File: src/rtl/servo_cycle_sequencer_if.sv
// CPU-side register bus and PWM/QEI-side outputs of one servo axis sequencer.
// wr_en is a single-cycle strobe with no back-pressure: every cycle with wr_en=1 is one accepted write.
interface servo_cycle_sequencer_if #(
  parameter int DUTY_W = 12
);
  logic              enable;
  logic              wr_en;
  logic [1:0]        wr_addr;
  logic [DUTY_W-1:0] wr_data;
  logic [DUTY_W-1:0] duty_a;
  logic [DUTY_W-1:0] duty_b;
  logic [DUTY_W-1:0] duty_c;
  logic              duty_update;
  logic              qei_latch;
  logic              irq;
  logic              fault;
  logic [3:0]        miss_count;

  modport master (
    output enable, wr_en, wr_addr, wr_data,
    input  duty_a, duty_b, duty_c, duty_update, qei_latch, irq, fault, miss_count
  );

  modport slave (
    input  enable, wr_en, wr_addr, wr_data,
    output duty_a, duty_b, duty_c, duty_update, qei_latch, irq, fault, miss_count
  );
endinterface

File: src/rtl/servo_cycle_sequencer.sv
// Control-period sequencer: QEI latch at each period start, sample irq, atomic duty
// commit at period boundaries, and a latched fault after too many missed commits.
module servo_cycle_sequencer #(
  parameter int DUTY_W        = 12,
  parameter int PERIOD_CYCLES = 2500,
  parameter int SAMPLE_DELAY  = 50,
  parameter int DUTY_MAX      = 2000,
  parameter int MAX_MISSED    = 3
) (
  input  logic                   clk,
  input  logic                   reset,
  servo_cycle_sequencer_if.slave bus,
  output logic [1:0]             o_dbg_state
);
  localparam int CNT_W = $clog2(PERIOD_CYCLES);

  typedef enum logic [1:0] {
    S_IDLE  = 2'd0,
    S_RUN   = 2'd1,
    S_FAULT = 2'd2
  } state_t;

  state_t                  r_state, w_state_n;
  logic [CNT_W-1:0]        r_cnt, w_cnt_n;
  logic [2:0][DUTY_W-1:0]  r_shadow, w_shadow_n;
  logic [2:0][DUTY_W-1:0]  r_duty, w_duty_n;
  logic                    r_pending, w_pending_n;
  logic                    r_irq, w_irq_n;
  logic                    r_update, w_update_n;
  logic                    r_qei, w_qei_n;
  logic                    r_fault, w_fault_n;
  logic [3:0]              r_miss, w_miss_n;

  logic                    w_boundary;
  logic                    w_commit;
  logic                    w_clear;
  logic [3:0]              w_miss_inc;
  logic [DUTY_W-1:0]       w_clamped;

  assign w_boundary = (r_state == S_RUN) && (r_cnt == '0);
  assign w_commit   = bus.wr_en && (bus.wr_addr == 2'd3) && bus.wr_data[0];
  assign w_clear    = bus.wr_en && (bus.wr_addr == 2'd3) && bus.wr_data[1];
  assign w_miss_inc = r_miss + 4'd1;
  assign w_clamped  = (bus.wr_data > DUTY_W'(DUTY_MAX)) ? DUTY_W'(DUTY_MAX) : bus.wr_data;

  always_ff @(posedge clk or posedge reset) begin
    if (reset) begin
      r_state <= S_IDLE;
      r_cnt   <= '0;
    end else begin
      r_state <= w_state_n;
      r_cnt   <= w_cnt_n;
    end
  end

  always_comb begin
    w_state_n   = r_state;
    w_cnt_n     = r_cnt;
    w_shadow_n  = r_shadow;
    w_duty_n    = r_duty;
    w_pending_n = r_pending;
    w_irq_n     = r_irq;
    w_miss_n    = r_miss;
    w_fault_n   = r_fault;
    w_update_n  = 1'b0;
    w_qei_n     = 1'b0;

    // Shadows load in any state; the boundary copy below reads r_shadow, so a
    // write landing in the boundary cycle waits for the next period.
    if (bus.wr_en) begin
      case (bus.wr_addr)
        2'd0:    w_shadow_n[0] = w_clamped;
        2'd1:    w_shadow_n[1] = w_clamped;
        2'd2:    w_shadow_n[2] = w_clamped;
        default: w_shadow_n    = r_shadow;
      endcase
    end

    case (r_state)
      S_IDLE: begin
        w_cnt_n     = '0;
        w_duty_n    = '0;
        w_irq_n     = 1'b0;
        w_pending_n = 1'b0;
        w_miss_n    = 4'd0;
        w_fault_n   = 1'b0;
        if (bus.enable) begin
          w_state_n = S_RUN;
          w_qei_n   = 1'b1;
        end
      end

      S_RUN: begin
        w_fault_n = 1'b0;
        if (!bus.enable) begin
          w_state_n   = S_IDLE;
          w_cnt_n     = '0;
          w_duty_n    = '0;
          w_irq_n     = 1'b0;
          w_pending_n = 1'b0;
          w_miss_n    = 4'd0;
        end else begin
          w_cnt_n = (r_cnt == CNT_W'(PERIOD_CYCLES - 1)) ? '0 : r_cnt + CNT_W'(1);
          w_qei_n = (w_cnt_n == '0);
          if (w_boundary) begin
            if (r_pending) begin
              w_duty_n    = r_shadow;
              w_update_n  = 1'b1;
              w_pending_n = 1'b0;
              w_miss_n    = 4'd0;
            end else if (r_irq) begin
              w_miss_n = w_miss_inc;
            end
          end
          if (w_commit) begin
            w_pending_n = 1'b1;
          end
          // The sample-point set outranks a commit clear landing on the same edge.
          if (w_cnt_n == CNT_W'(SAMPLE_DELAY)) begin
            w_irq_n = 1'b1;
          end else if (w_commit || w_boundary) begin
            w_irq_n = 1'b0;
          end
          if (w_boundary && !r_pending && r_irq && (w_miss_inc == 4'(MAX_MISSED))) begin
            w_state_n   = S_FAULT;
            w_cnt_n     = '0;
            w_qei_n     = 1'b0;
            w_duty_n    = '0;
            w_irq_n     = 1'b0;
            w_pending_n = 1'b0;
            w_fault_n   = 1'b1;
          end
        end
      end

      S_FAULT: begin
        w_cnt_n     = '0;
        w_duty_n    = '0;
        w_irq_n     = 1'b0;
        w_pending_n = 1'b0;
        w_fault_n   = 1'b1;
        if (w_clear) begin
          w_fault_n = 1'b0;
          w_miss_n  = 4'd0;
          w_state_n = bus.enable ? S_RUN : S_IDLE;
          w_qei_n   = bus.enable;
        end
      end

      default: begin
        w_state_n = S_IDLE;
        w_cnt_n   = '0;
      end
    endcase
  end

  always_ff @(posedge clk or posedge reset) begin
    if (reset) begin
      r_shadow  <= '0;
      r_duty    <= '0;
      r_pending <= 1'b0;
      r_irq     <= 1'b0;
      r_update  <= 1'b0;
      r_qei     <= 1'b0;
      r_fault   <= 1'b0;
      r_miss    <= 4'd0;
    end else begin
      r_shadow  <= w_shadow_n;
      r_duty    <= w_duty_n;
      r_pending <= w_pending_n;
      r_irq     <= w_irq_n;
      r_update  <= w_update_n;
      r_qei     <= w_qei_n;
      r_fault   <= w_fault_n;
      r_miss    <= w_miss_n;
    end
  end

  assign bus.duty_a      = r_duty[0];
  assign bus.duty_b      = r_duty[1];
  assign bus.duty_c      = r_duty[2];
  assign bus.duty_update = r_update;
  assign bus.qei_latch   = r_qei;
  assign bus.irq         = r_irq;
  assign bus.fault       = r_fault;
  assign bus.miss_count  = r_miss;
  assign o_dbg_state     = r_state;
endmodule

File: src/flat_wrapper.sv
// flat-port wrapper written by rule: the top's interface ports become plain ports
module servo_cycle_sequencer_flat 
#(
  parameter int DUTY_W        = 12,
  parameter int PERIOD_CYCLES = 2500,
  parameter int SAMPLE_DELAY  = 50,
  parameter int DUTY_MAX      = 2000,
  parameter int MAX_MISSED    = 3
)
  (clk, reset, o_dbg_state, bus_enable, bus_wr_en, bus_wr_addr, bus_wr_data, bus_duty_a, bus_duty_b, bus_duty_c, bus_duty_update, bus_qei_latch, bus_irq, bus_fault, bus_miss_count);
  servo_cycle_sequencer_if #(.DUTY_W(DUTY_W)) bus_i ();
  input  logic clk;
  input  logic reset;
  output logic [1:0] o_dbg_state;
  input wire logic [$bits(bus_i.enable)-1:0] bus_enable;
  input wire logic [$bits(bus_i.wr_en)-1:0] bus_wr_en;
  input wire logic [$bits(bus_i.wr_addr)-1:0] bus_wr_addr;
  input wire logic [$bits(bus_i.wr_data)-1:0] bus_wr_data;
  output wire logic [$bits(bus_i.duty_a)-1:0] bus_duty_a;
  output wire logic [$bits(bus_i.duty_b)-1:0] bus_duty_b;
  output wire logic [$bits(bus_i.duty_c)-1:0] bus_duty_c;
  output wire logic [$bits(bus_i.duty_update)-1:0] bus_duty_update;
  output wire logic [$bits(bus_i.qei_latch)-1:0] bus_qei_latch;
  output wire logic [$bits(bus_i.irq)-1:0] bus_irq;
  output wire logic [$bits(bus_i.fault)-1:0] bus_fault;
  output wire logic [$bits(bus_i.miss_count)-1:0] bus_miss_count;
  assign bus_i.enable = bus_enable;
  assign bus_i.wr_en = bus_wr_en;
  assign bus_i.wr_addr = bus_wr_addr;
  assign bus_i.wr_data = bus_wr_data;
  assign bus_duty_a = bus_i.duty_a;
  assign bus_duty_b = bus_i.duty_b;
  assign bus_duty_c = bus_i.duty_c;
  assign bus_duty_update = bus_i.duty_update;
  assign bus_qei_latch = bus_i.qei_latch;
  assign bus_irq = bus_i.irq;
  assign bus_fault = bus_i.fault;
  assign bus_miss_count = bus_i.miss_count;
  servo_cycle_sequencer #(.DUTY_W(DUTY_W), .PERIOD_CYCLES(PERIOD_CYCLES), .SAMPLE_DELAY(SAMPLE_DELAY), .DUTY_MAX(DUTY_MAX), .MAX_MISSED(MAX_MISSED)) u_core (.clk(clk), .reset(reset), .bus(bus_i), .o_dbg_state(o_dbg_state));
endmodule
File: config.mk
export PLATFORM = ihp-sg13g2
export DESIGN_NAME = servo_cycle_sequencer_flat
export DESIGN_NICKNAME = d
export VERILOG_FILES = /design/src/rtl/servo_cycle_sequencer_if.sv /design/src/rtl/servo_cycle_sequencer.sv /design/src/flat_wrapper.sv
export SDC_FILE = /design/constraint.sdc
export NUM_CORES = 1
export LEC_CHECK = 0
export BUFFER_PORTS_ARGS = -buffer_cell sg13g2_buf_2
export CAP_MARGIN = 30
export CORE_MARGIN = 24
export CORE_UTILIZATION = 28
export DETAILED_ROUTE_END_ITERATION = 10
export PLACE_DENSITY_LB_ADDON = 0.2
export SYNTH_ARGS = -nofsm -noshare
export SYNTH_HDL_FRONTEND = slang
export SYNTH_SLANG_ARGS = --single-unit
export TNS_END_PERCENT = 5
File: constraint.sdc
create_clock -name clk -period 6.26 [get_ports clk]
set_input_delay 0.939 -clock clk [delete_from_list [all_inputs] [get_ports clk]]
set_output_delay 0.939 -clock clk [all_outputs]
set_load 0.005 [all_outputs]
Word-level counts from Yosys, hierarchy flattened --
Cells that the tools add are included. Widths: inputs -> output; s select.
Word-level totals: register bits after elaboration 95, bits in latches 0, RAM bits 0, memory bits (read-only) 0, input bits 18, output and inout bits 46, logic and storage cells 103, memories kept 0
Operators by class: add/sub/neg operators 2, $mul 0, divide/modulo/power cells 0, $lt $le $gt $ge 1, equal/unequal tests 17, shift-type cells 0, multiplexer cells 45, bitwise operators 0, reductions and logical operators 24
Operator list (number):
- $mux 36 | 4
- $pmux 36 s2 | 1
- $mux 12 | 5
- $logic_not 12->1 | 2
- $mux 1 | 20
- $mux 4 | 5
- $add 12x1->12 const B | 1
- $eq 12x12->1 const B | 1
- $eq 12x6->1 const B | 1
- $gt 12x11->1 const B | 1
- $pmux 4 s3 | 1
- $reduce_and 2->1 | 5
- $mux 2 | 4
- $ne 4x3->1 const B | 2
- $logic_and 1x1->1 | 7
- $eq 2x2->1 const B | 3
- $pmux 1 s3 | 2
- $pmux 2 s3 | 1
- $reduce_and 3->1 | 2
- $ne 5x3->1 const B | 1
- $ne 5x5->1 const B | 1
- $add 4x1->4 const B | 1
- $eq 2x1->1 const B | 2
- $eq 4x2->1 const B | 1
- other kinds (13) | 15

Logic depth before layout (Yosys ltp) --
Gate-level depths: netlist of the first run.
depth in word-level cells 9, mapped depth 7, depth with buffers taken out 5

Least setup slack after synthesis of the first run --
OpenSTA, ideal clock, no wires.
path kind input to register, start point input port bus_enable, end point register u_core.r_miss[1], in the netlist u_core.bus.miss_count[1], library setup time 0.117 ns, arrival time 1.828 ns, data required time 6.143 ns, path slack 4.316 ns, cell stages on the path 7, path buffers 2, cells stage by stage nand3b_1 buf_1 or2_1 buf_1 o21ai_1 or3_1 a21o_1
On the way: word-level cells in the longest chain between the ends 2, elaborated cells on any way between the ends 5, classes of those cells 2 x eq/ne; 2 x mux; 1 x reduce/logical
Ends and longest elaborated chain:
- start: declaration | line flat_wrapper.sv:15 | input wire logic [$bits(bus_i.enable)-1:0] bus_enable;
- $ne 4x2->1 (no line) (tied with other cells)
- $reduce_and 4->1 (no line) / $pmux 4 s3 (equally long branches)
- end signal: assignment | line servo_cycle_sequencer.sv:175 | r_miss <= w_miss_n;
- end: declaration | line servo_cycle_sequencer.sv:32 | logic [3:0] r_miss, w_miss_n;
Several ways; a longest one is shown, not always the timed one. A chain may end at the register's enable or synchronous reset.

Worst setup path after layout of the first run --
start point register u_core.r_cnt[4], end point register u_core.r_duty (netlist bit u_core.bus.duty_b[5])
On the way: word-level cells in the longest chain between the ends 8, elaborated cells on any way between the ends 11, classes of those cells 2 x eq/ne; 3 x mux; 6 x reduce/logical
Ends and longest elaborated chain:
- start: declaration | line servo_cycle_sequencer.sv:24 | logic [CNT_W-1:0] r_cnt, w_cnt_n;
- start signal: assignment | line servo_cycle_sequencer.sv:52 | r_cnt <= w_cnt_n;
- $logic_not 12->1 * | line servo_cycle_sequencer.sv:40 | assign w_boundary = (r_state == S_RUN) && (r_cnt == '0);
- $logic_and 1x1->1 * | line servo_cycle_sequencer.sv:40
- $logic_and 1x1->1 (3 in a row) | line servo_cycle_sequencer.sv:124 | if (w_boundary && !r_pending && r_irq && (w_miss_inc == 4'(MAX_MISSED))) begin
- $mux 36 | line servo_cycle_sequencer.sv:124
- $mux 36 | line servo_cycle_sequencer.sv:95 | if (!bus.enable) begin
- $pmux 36 s2 | line servo_cycle_sequencer.sv:79 | case (r_state)
- end signal: assignment | line servo_cycle_sequencer.sv:169 | r_duty <= w_duty_n;
- end: declaration | line servo_cycle_sequencer.sv:26 | logic [2:0][DUTY_W-1:0] r_duty, w_duty_n;
Mark *: on every way between the ends. The rest lies on a longest branch, timed or not.

==> impl_metrics.csv, run 1 <==
group,metric,value,unit
status,violations,"fanout limit",
power,p_sw_share,16.7,%
yosys,synth_cells,419,
placement,port_buffers,60,
yosys,avgSynthCellArea,18.1,um^2
global_routing,grt_use_total,4.61,%
worst_setup_path,crit_arrival,2.14,ns
global_routing,grt_overflow,0,
cts,postCtsSetupBuffers,0,
power,p_total,1.54,mW
cts,cts-htree-levels,4,
yosys,ys_types,30,
power,ir_drop,1.37,mV
worst_setup_path,cp-start-kind,"register",
min_path,worstHoldStart,"u_core.r_shadow[18]",
sta,worst_clock_skew,0.00594,ns
cts,clockBufferDepth,2,
worst_setup_path,crit_type,"reg -> reg",
die,die_area,45100,um^2
sta,finalSetupViolations,0,
yosys,syn-cell-area,7570,um^2
cts,clk_latency,0.30,ns
worst_setup_path,r2r_start,"u_core.r_cnt[4]",
job,drv_cap,0,
final_layout,final_cells,522,
final_layout,drive_above_1_share,15.1,%
cts,numCtsBuffers,17,
global_routing,grt_pass1_vias,3349,
die,ios,64,
final_layout,syn_to_final_growth,18.7,%
sta,finalMaxSlewViolations,0,
final_layout,fill_cells,1707,
worst_setup_path,r2r-end,"u_core.bus.duty_b[5]",
die,fp.dieH,212,um
sta,fin_setup_tns,0,ns
power,power_switching,0.256,mW
power,p_leak,1110,nW
power,power.density,171,nW/um^2
global_routing,antenna_found_initial,0,
drt,vias,3074,
worst_setup_path,reg2reg_setup_slack,4.30,ns
worst_setup_path,worstPathMaxFanout,8,
yosys,yosys_register_bits,89,
drt,wl,15.0,mm
power,p_int,1.28,mW
final_layout,nets,535,
min_path,hold_class,"reg -> reg",
sta,slew_headroom,85.7,%
drt,first_pass_iters,4,
min_path,hold_depth,2,
power,p_comb_share,7.6,%
die,coreArea,26100,um^2
cts,cts.sinks,89,
cts,clk_pin_slew_worst_paths,0.03,ns
placement,dp.cells,498,
global_routing,grt_pass1_wl,23.3,mm
yosys,yosysSeqAreaShare,57.6,%
drt,drtAntennaViolNets,0,
power,clock_power_share,36.6,%
die,start_util,29.1,%
die,core.rowCount,42,
power,p_seq_share,55.8,%
die,die_width,212,um
sta,fin_hold_ws,0.285,ns
worst_setup_path,crit_path_end_kind,"register",
die,taps,0,
min_path,hold_end,"u_core.r_shadow[18]",
status,run_status,"finished, violations left",
drt,routed_via_density,5.89,
drt,drc,0,
sta,fmax,0.511,GHz
placement,globalplace.congestion,0.505,
worst_setup_path,cp.required,6.44,ns
yosys,yosysWarnings,1,
drt,wl_per_cell,28.7,um
sta,fin_crit_sh,31.3,%
sta,drv_fanout,1,
cts,cts_tree,"built",
worst_setup_path,cp-startpoint,"u_core.r_cnt[4]",
sta,worst_pin_slew,0.360,ns
cts,cts_hold_buf,0,
final_layout,insertedDiodeCount,0,
placement,hpwlAfterDp,11.9,mm
sta,hold_viol,0,
cts,cts_resized,0,
sta,rsz0062_at_grt,"false",
global_routing,grt_max_degree,17,
drt,drt_iter0_drc,162,
sta,fin_crit,1.96,ns
cts,clockRootBuffer,"buf_8",
worst_setup_path,reg2regPathDepth,9,
power by group through the flow:
stage / Sequential [mW] / Clock [mW] / Combinational (mW)
floorplan: 0.862 / 0 / 0.0779
global placement: 0.865 / 0 / 0.119
detailed placement: 0.865 / 0 / 0.120
CTS: 0.858 / 0.572 / 0.120
global route: 0.862 / 0.595 / 0.133
finish: 0.857 / 0.562 / 0.116
cells by family (layout without fill, tap and decap cells):
logic type	count (synthesis)	after routing	synth area share, %
mux	34	34	8.15
buf+inv	61	162	5.68
simple gates	171	171	19.8
other cells	1	3	0.0958
xor+xnor	11	11	2.11
flops	89	89	57.6
compound gates	52	52	6.59
cells in the mapped netlist:
cell type  count  area (um^2)
dfrbpq_1      89         4360
nand2_1       48          348
o21ai_1       40          363
inv_1         38          207
nor3_1        36          327
mux2_1        34          617
nor2_1        30          218
buf_1         16          116
nand3_1        8         72.6
or2_1          8         72.6
nand2b_1       7         63.5
nor4_1         7         76.2
a21oi_1        6         54.4
nand4_1        6         65.3
xnor2_1        6         87.1
and2_1         5         45.4
or4_1          5         72.6
xor2_1         5         72.6
buf_2          4         36.3
a21o_1         3         38.1
buf_8          3         70.8
nor2b_1        3         27.2
or3_1          3         38.1
a221oi_1       2         29.0
nand3b_1       2         25.4
a21oi_2        1         14.5
and3_1         1         12.7
and4_1         1         14.5
nor4_2         1         21.8
tielo          1         7.26
layout by cell type, fill, tap and decap left out, types with 2 or more instances in the layout:
cell	Yosys	final
nand3_1	8	8
or3_1	3	3
nand2_1	48	48
xor2_1	5	5
xnor2_1	6	6
mux2_1	34	34
a21oi_1	6	6
tielo	1	3
inv_1	38	45
a221oi_1	2	2
nand4_1	6	6
dfrbpq_1	89	89
or2_1	8	8
or4_1	5	5
a21o_1	3	3
nor3_1	36	36
buf_16	0	16
buf_1	16	40
nor2_1	30	30
nand2b_1	7	7
nand3b_1	2	2
nor2b_1	3	3
buf_2	4	60
nor4_1	7	7
and2_1	5	5
o21ai_1	40	40
worst max path at each step:
| stage | cells past startpoint | slack, ns | end |
|---|---|---|---|
| 2_1_floorplan | 1 | 3.58 | u_core.bus.duty_a[0] |
| 3_3_place_gp | 6 | 4.07 | u_core.bus.duty_b[4] |
| 3_5_place_dp | 7 | 4.03 | u_core.bus.duty_a[6] |
| 4_1_cts | 9 | 4.31 | u_core.bus.duty_b[5] |
| 5_1_grt | 9 | 4.17 | u_core.bus.duty_b[5] |
| 6_report | 9 | 4.30 | u_core.bus.duty_b[5] |
registers in the layout, summed over array words and instances (netlist names):
signal / cells
u_core.r_shadow: 33
u_core.r_cnt: 12
u_core.bus.duty_a: 11
u_core.bus.duty_b: 11
u_core.bus.duty_c: 11
u_core.bus.miss_count: 4
u_core.o_dbg_state: 2
u_core.bus.duty_update: 1
u_core.bus.fault: 1
u_core.bus.irq: 1
u_core.bus.qei_latch: 1
u_core.r_pending: 1
metrics by stage:
stage,instance area (um^2),utilization (%),setup slack [ns]
2_1_floorplan,7590,-,3.58
3_3_place_gp,8200,31.5,4.07
3_5_place_dp,8200,31.5,4.03
4_1_cts,8990,34.5,4.31
5_1_grt,8990,34.5,4.17
6_report,8990,34.5,4.30
critical path: stages (launching register included):
cell,delay [ns]
dfrbpq_1,0.23
or4_1,0.27
nor4_2,0.20
and3_1,0.19
buf_1,0.19
buf_1,0.20
buf_1,0.17
buf_1,0.18
nor3_1,0.10
mux2_1,0.12
area by class of cell:
| cell class | instances | area [um^2] | share of cell area (%) |
|---|---|---|---|
| Clock buffer | 17 | 749 | 8.34 |
| Clock inverter | 7 | 38.1 | 0.424 |
| Inverter | 38 | 207 | 2.30 |
| Multi-Input combinational cell | 268 | 2780 | 30.9 |
| Sequential cell | 89 | 4360 | 48.5 |
| Tie cell | 3 | 21.8 | 0.242 |
| Timing Repair Buffer | 100 | 835 | 9.29 |
metal layers:
metal / share of wire, % / routed length [um] / up-vias / GRT usage (%)
Metal1: - / - / 1679 / -
Metal2: 55 / 8200 / 1369 / 11.5
Metal3: 44 / 6590 / 26 / 7.35
Metal4: 1.4 / 212 / 0 / 0
Metal5: 0 / 0 / - / 0
No activity file was read; power rests on OpenSTA's default activity.
==> run 2, diff against run 1 <==
Clock period 6.26 ns to 1.8 ns, I/O delays scaled along.
==> run 2 against run 1 <==
  * Sequential share of layout area decreased by 0.41 points
  * The flow still finishes with violations (fanout limit)
  * Critical endpoint is now u_core.bus.duty_a[3]
  * Setup slack got worse by 4.1 ns
  * Cell count increased by 1.7%
  * Fmax increased by 25%
  * Critical path type unchanged
  * Clock skew decreased by 0.0024 ns
  * First-iteration DRC count decreased by 5.6%
==> impl_metrics.csv, run 2 (synthesis results as in run 1) <==
group,metric,value,unit
status,run_status,"finished, violations left",
status,violations,"fanout limit",
drt,vias,3177,
worst_setup_path,crit_arrival,1.74,ns
global_routing,grt_pass1_vias,3436,
cts,numCtsBuffers,17,
drt,drc,0,
drt,wl,15.2,mm
worst_setup_path,crit_type,"reg -> reg",
cts,clk_latency,0.30,ns
cts,cts-htree-levels,4,
worst_setup_path,r2r_start,"u_core.r_cnt[4]",
placement,dp.cells,507,
worst_setup_path,reg2reg_setup_slack,0.24,ns
cts,cts_resized,0,
sta,finalSetupViolations,0,
sta,rsz0062_at_grt,"false",
drt,wl_metal3,6.77,mm
drt,drtAntennaViolNets,0,
power,ir_drop,12.9,mV
final_layout,top_regs,"u_core.r_shadow: 33 flops, u_core.r_cnt: 12 flops",
final_layout,final_area,9060,um^2
cts,clockBufferDepth,2,
job,drv_cap,0,
final_layout,final_cells,531,
drt,metal4_wirelength,104,um
worst_setup_path,cp.required,1.98,ns
worst_setup_path,cp-start-kind,"register",
final_layout,syn_to_final_growth,19.7,%
cts,clockRootBuffer,"buf_8",
final_layout,fin_util,34.8,%
sta,slew_headroom,85.8,%
drt,routed_via_density,5.98,
min_path,worstHoldStart,"bus_enable",
power,p_total,5.35,mW
cts,cts.sinks,89,
sta,fin_ws,0.236,ns
global_routing,grt_use_total,4.69,%
die,coreArea,26100,um^2
placement,dpl_cell_area,8280,um^2
min_path,hold_end,"u_core.bus.duty_update",
sta,worst_pin_slew,0.356,ns
global_routing,antenna_found_initial,0,
cts,postCtsSetupBuffers,0,
worst_setup_path,crit_path_end_kind,"register",
global_routing,grt_max_degree,17,
die,taps,0,
sta,hold_viol,0,
power,p_leak,1110,nW
final_layout,largest_register,"u_core.r_shadow",
die,core.rowCount,42,
placement,port_buffers,60,
sta,fin_crit_sh,86.9,%
sta,drv_fanout,1,
die,start_util,29.1,%
final_layout,final_cell_mix,"89 x dfrbpq_1, 65 x buf_2, 48 x nand2_1",
power,power.density,590,nW/um^2
drt,drt_iter0_drc,153,
worst_setup_path,reg2regPathDepth,7,
placement,hpwlAfterDp,12.3,mm
drt,wl_metal2,8.37,mm
worst_setup_path,worstPathMaxFanout,7,
min_path,hold_depth,2,
final_layout,layout_commonest_cell,"dfrbpq_1",
final_layout,nets,544,
final_layout,drive_above_1_share,16.0,%
worst_setup_path,r2r-end,"u_core.bus.duty_a[3]",
cts,cts_tree,"built",
global_routing,grt_pass1_wl,23.5,mm
min_path,hold_class,"in -> reg",
sta,fin_crit,1.56,ns
die,fp.dieH,212,um
final_layout,largest_register_ffs,33,
cts,cts_hold_buf,0,
sta,fmax,0.639,GHz
global_routing,grt_overflow,0,
sta,worst_clock_skew,0.00355,ns
sta,finalMaxSlewViolations,0,
die,ios,64,
drt,first_pass_iters,4,
placement,globalplace.congestion,0.503,
sta,fin_setup_tns,0,ns
sta,fin_hold_ws,0.192,ns
drt,wl_per_cell,28.7,um
placement,pre_cts_ws,0.227,ns
die,die_area,45100,um^2
final_layout,insertedDiodeCount,0,
cts,clk_pin_slew_worst_paths,0.03,ns
die,die_width,212,um
run 2: cell types whose count changed in the layout (fill, tap and decap cells not counted), sizes merged:
| cell | delta |
|---|---|
| buf | +9 |
run 2: where the power goes:
| group | switching, mW | internal (mW) | total [mW] |
|---|---|---|---|
| Sequential | 0.0656 | 2.91 | 2.98 |
| Combinational | 0.219 | 0.197 | 0.415 |
| Clock | 0.614 | 1.34 | 1.96 |
| Total | 0.898 | 4.45 | 5.35 |
run 2: worst max-delay path by stage:
stage	from	to	slack [ns]	cells after the start
global placement	u_core.r_cnt[4]	u_core.bus.duty_a[8]	0.28	7
CTS	u_core.r_cnt[4]	u_core.bus.duty_a[3]	0.21	7
detailed placement	u_core.r_cnt[4]	u_core.bus.duty_a[10]	0.23	7
finish	u_core.r_cnt[4]	u_core.bus.duty_a[3]	0.24	7
floorplan	u_core.r_cnt[4]	u_core.bus.duty_a[10]	0.45	6
global route	u_core.r_cnt[4]	u_core.bus.duty_a[3]	0.08	7
run 2: routing by layer:
layer | share of wire (%) | track usage, % | vias to the layer above
Metal1 | - | - | 1691
Metal2 | 55 | 11.7 | 1460
Metal3 | 44 | 7.51 | 24
Metal4 | 0.68 | 0 | 2
Metal5 | 0.052 | 0 | -
run 2: layout make-up:
class	count	area, um^2
Clock inverter	7	38.1
Timing Repair Buffer	109	909
Tie cell	3	21.8
Multi-Input combinational cell	268	2780
Fill cell	1708	17000
Sequential cell	89	4360
Inverter	38	209
Clock buffer	17	749
run 2: worst max-delay path, cell delays in order, from the launching register on:
cell and delay, ns:
dfrbpq_1 0.22, or4_1 0.27, nor4_2 0.20, nand3_1 0.15
a21oi_2 0.10, buf_1 0.15, buf_2 0.17, mux2_1 0.18
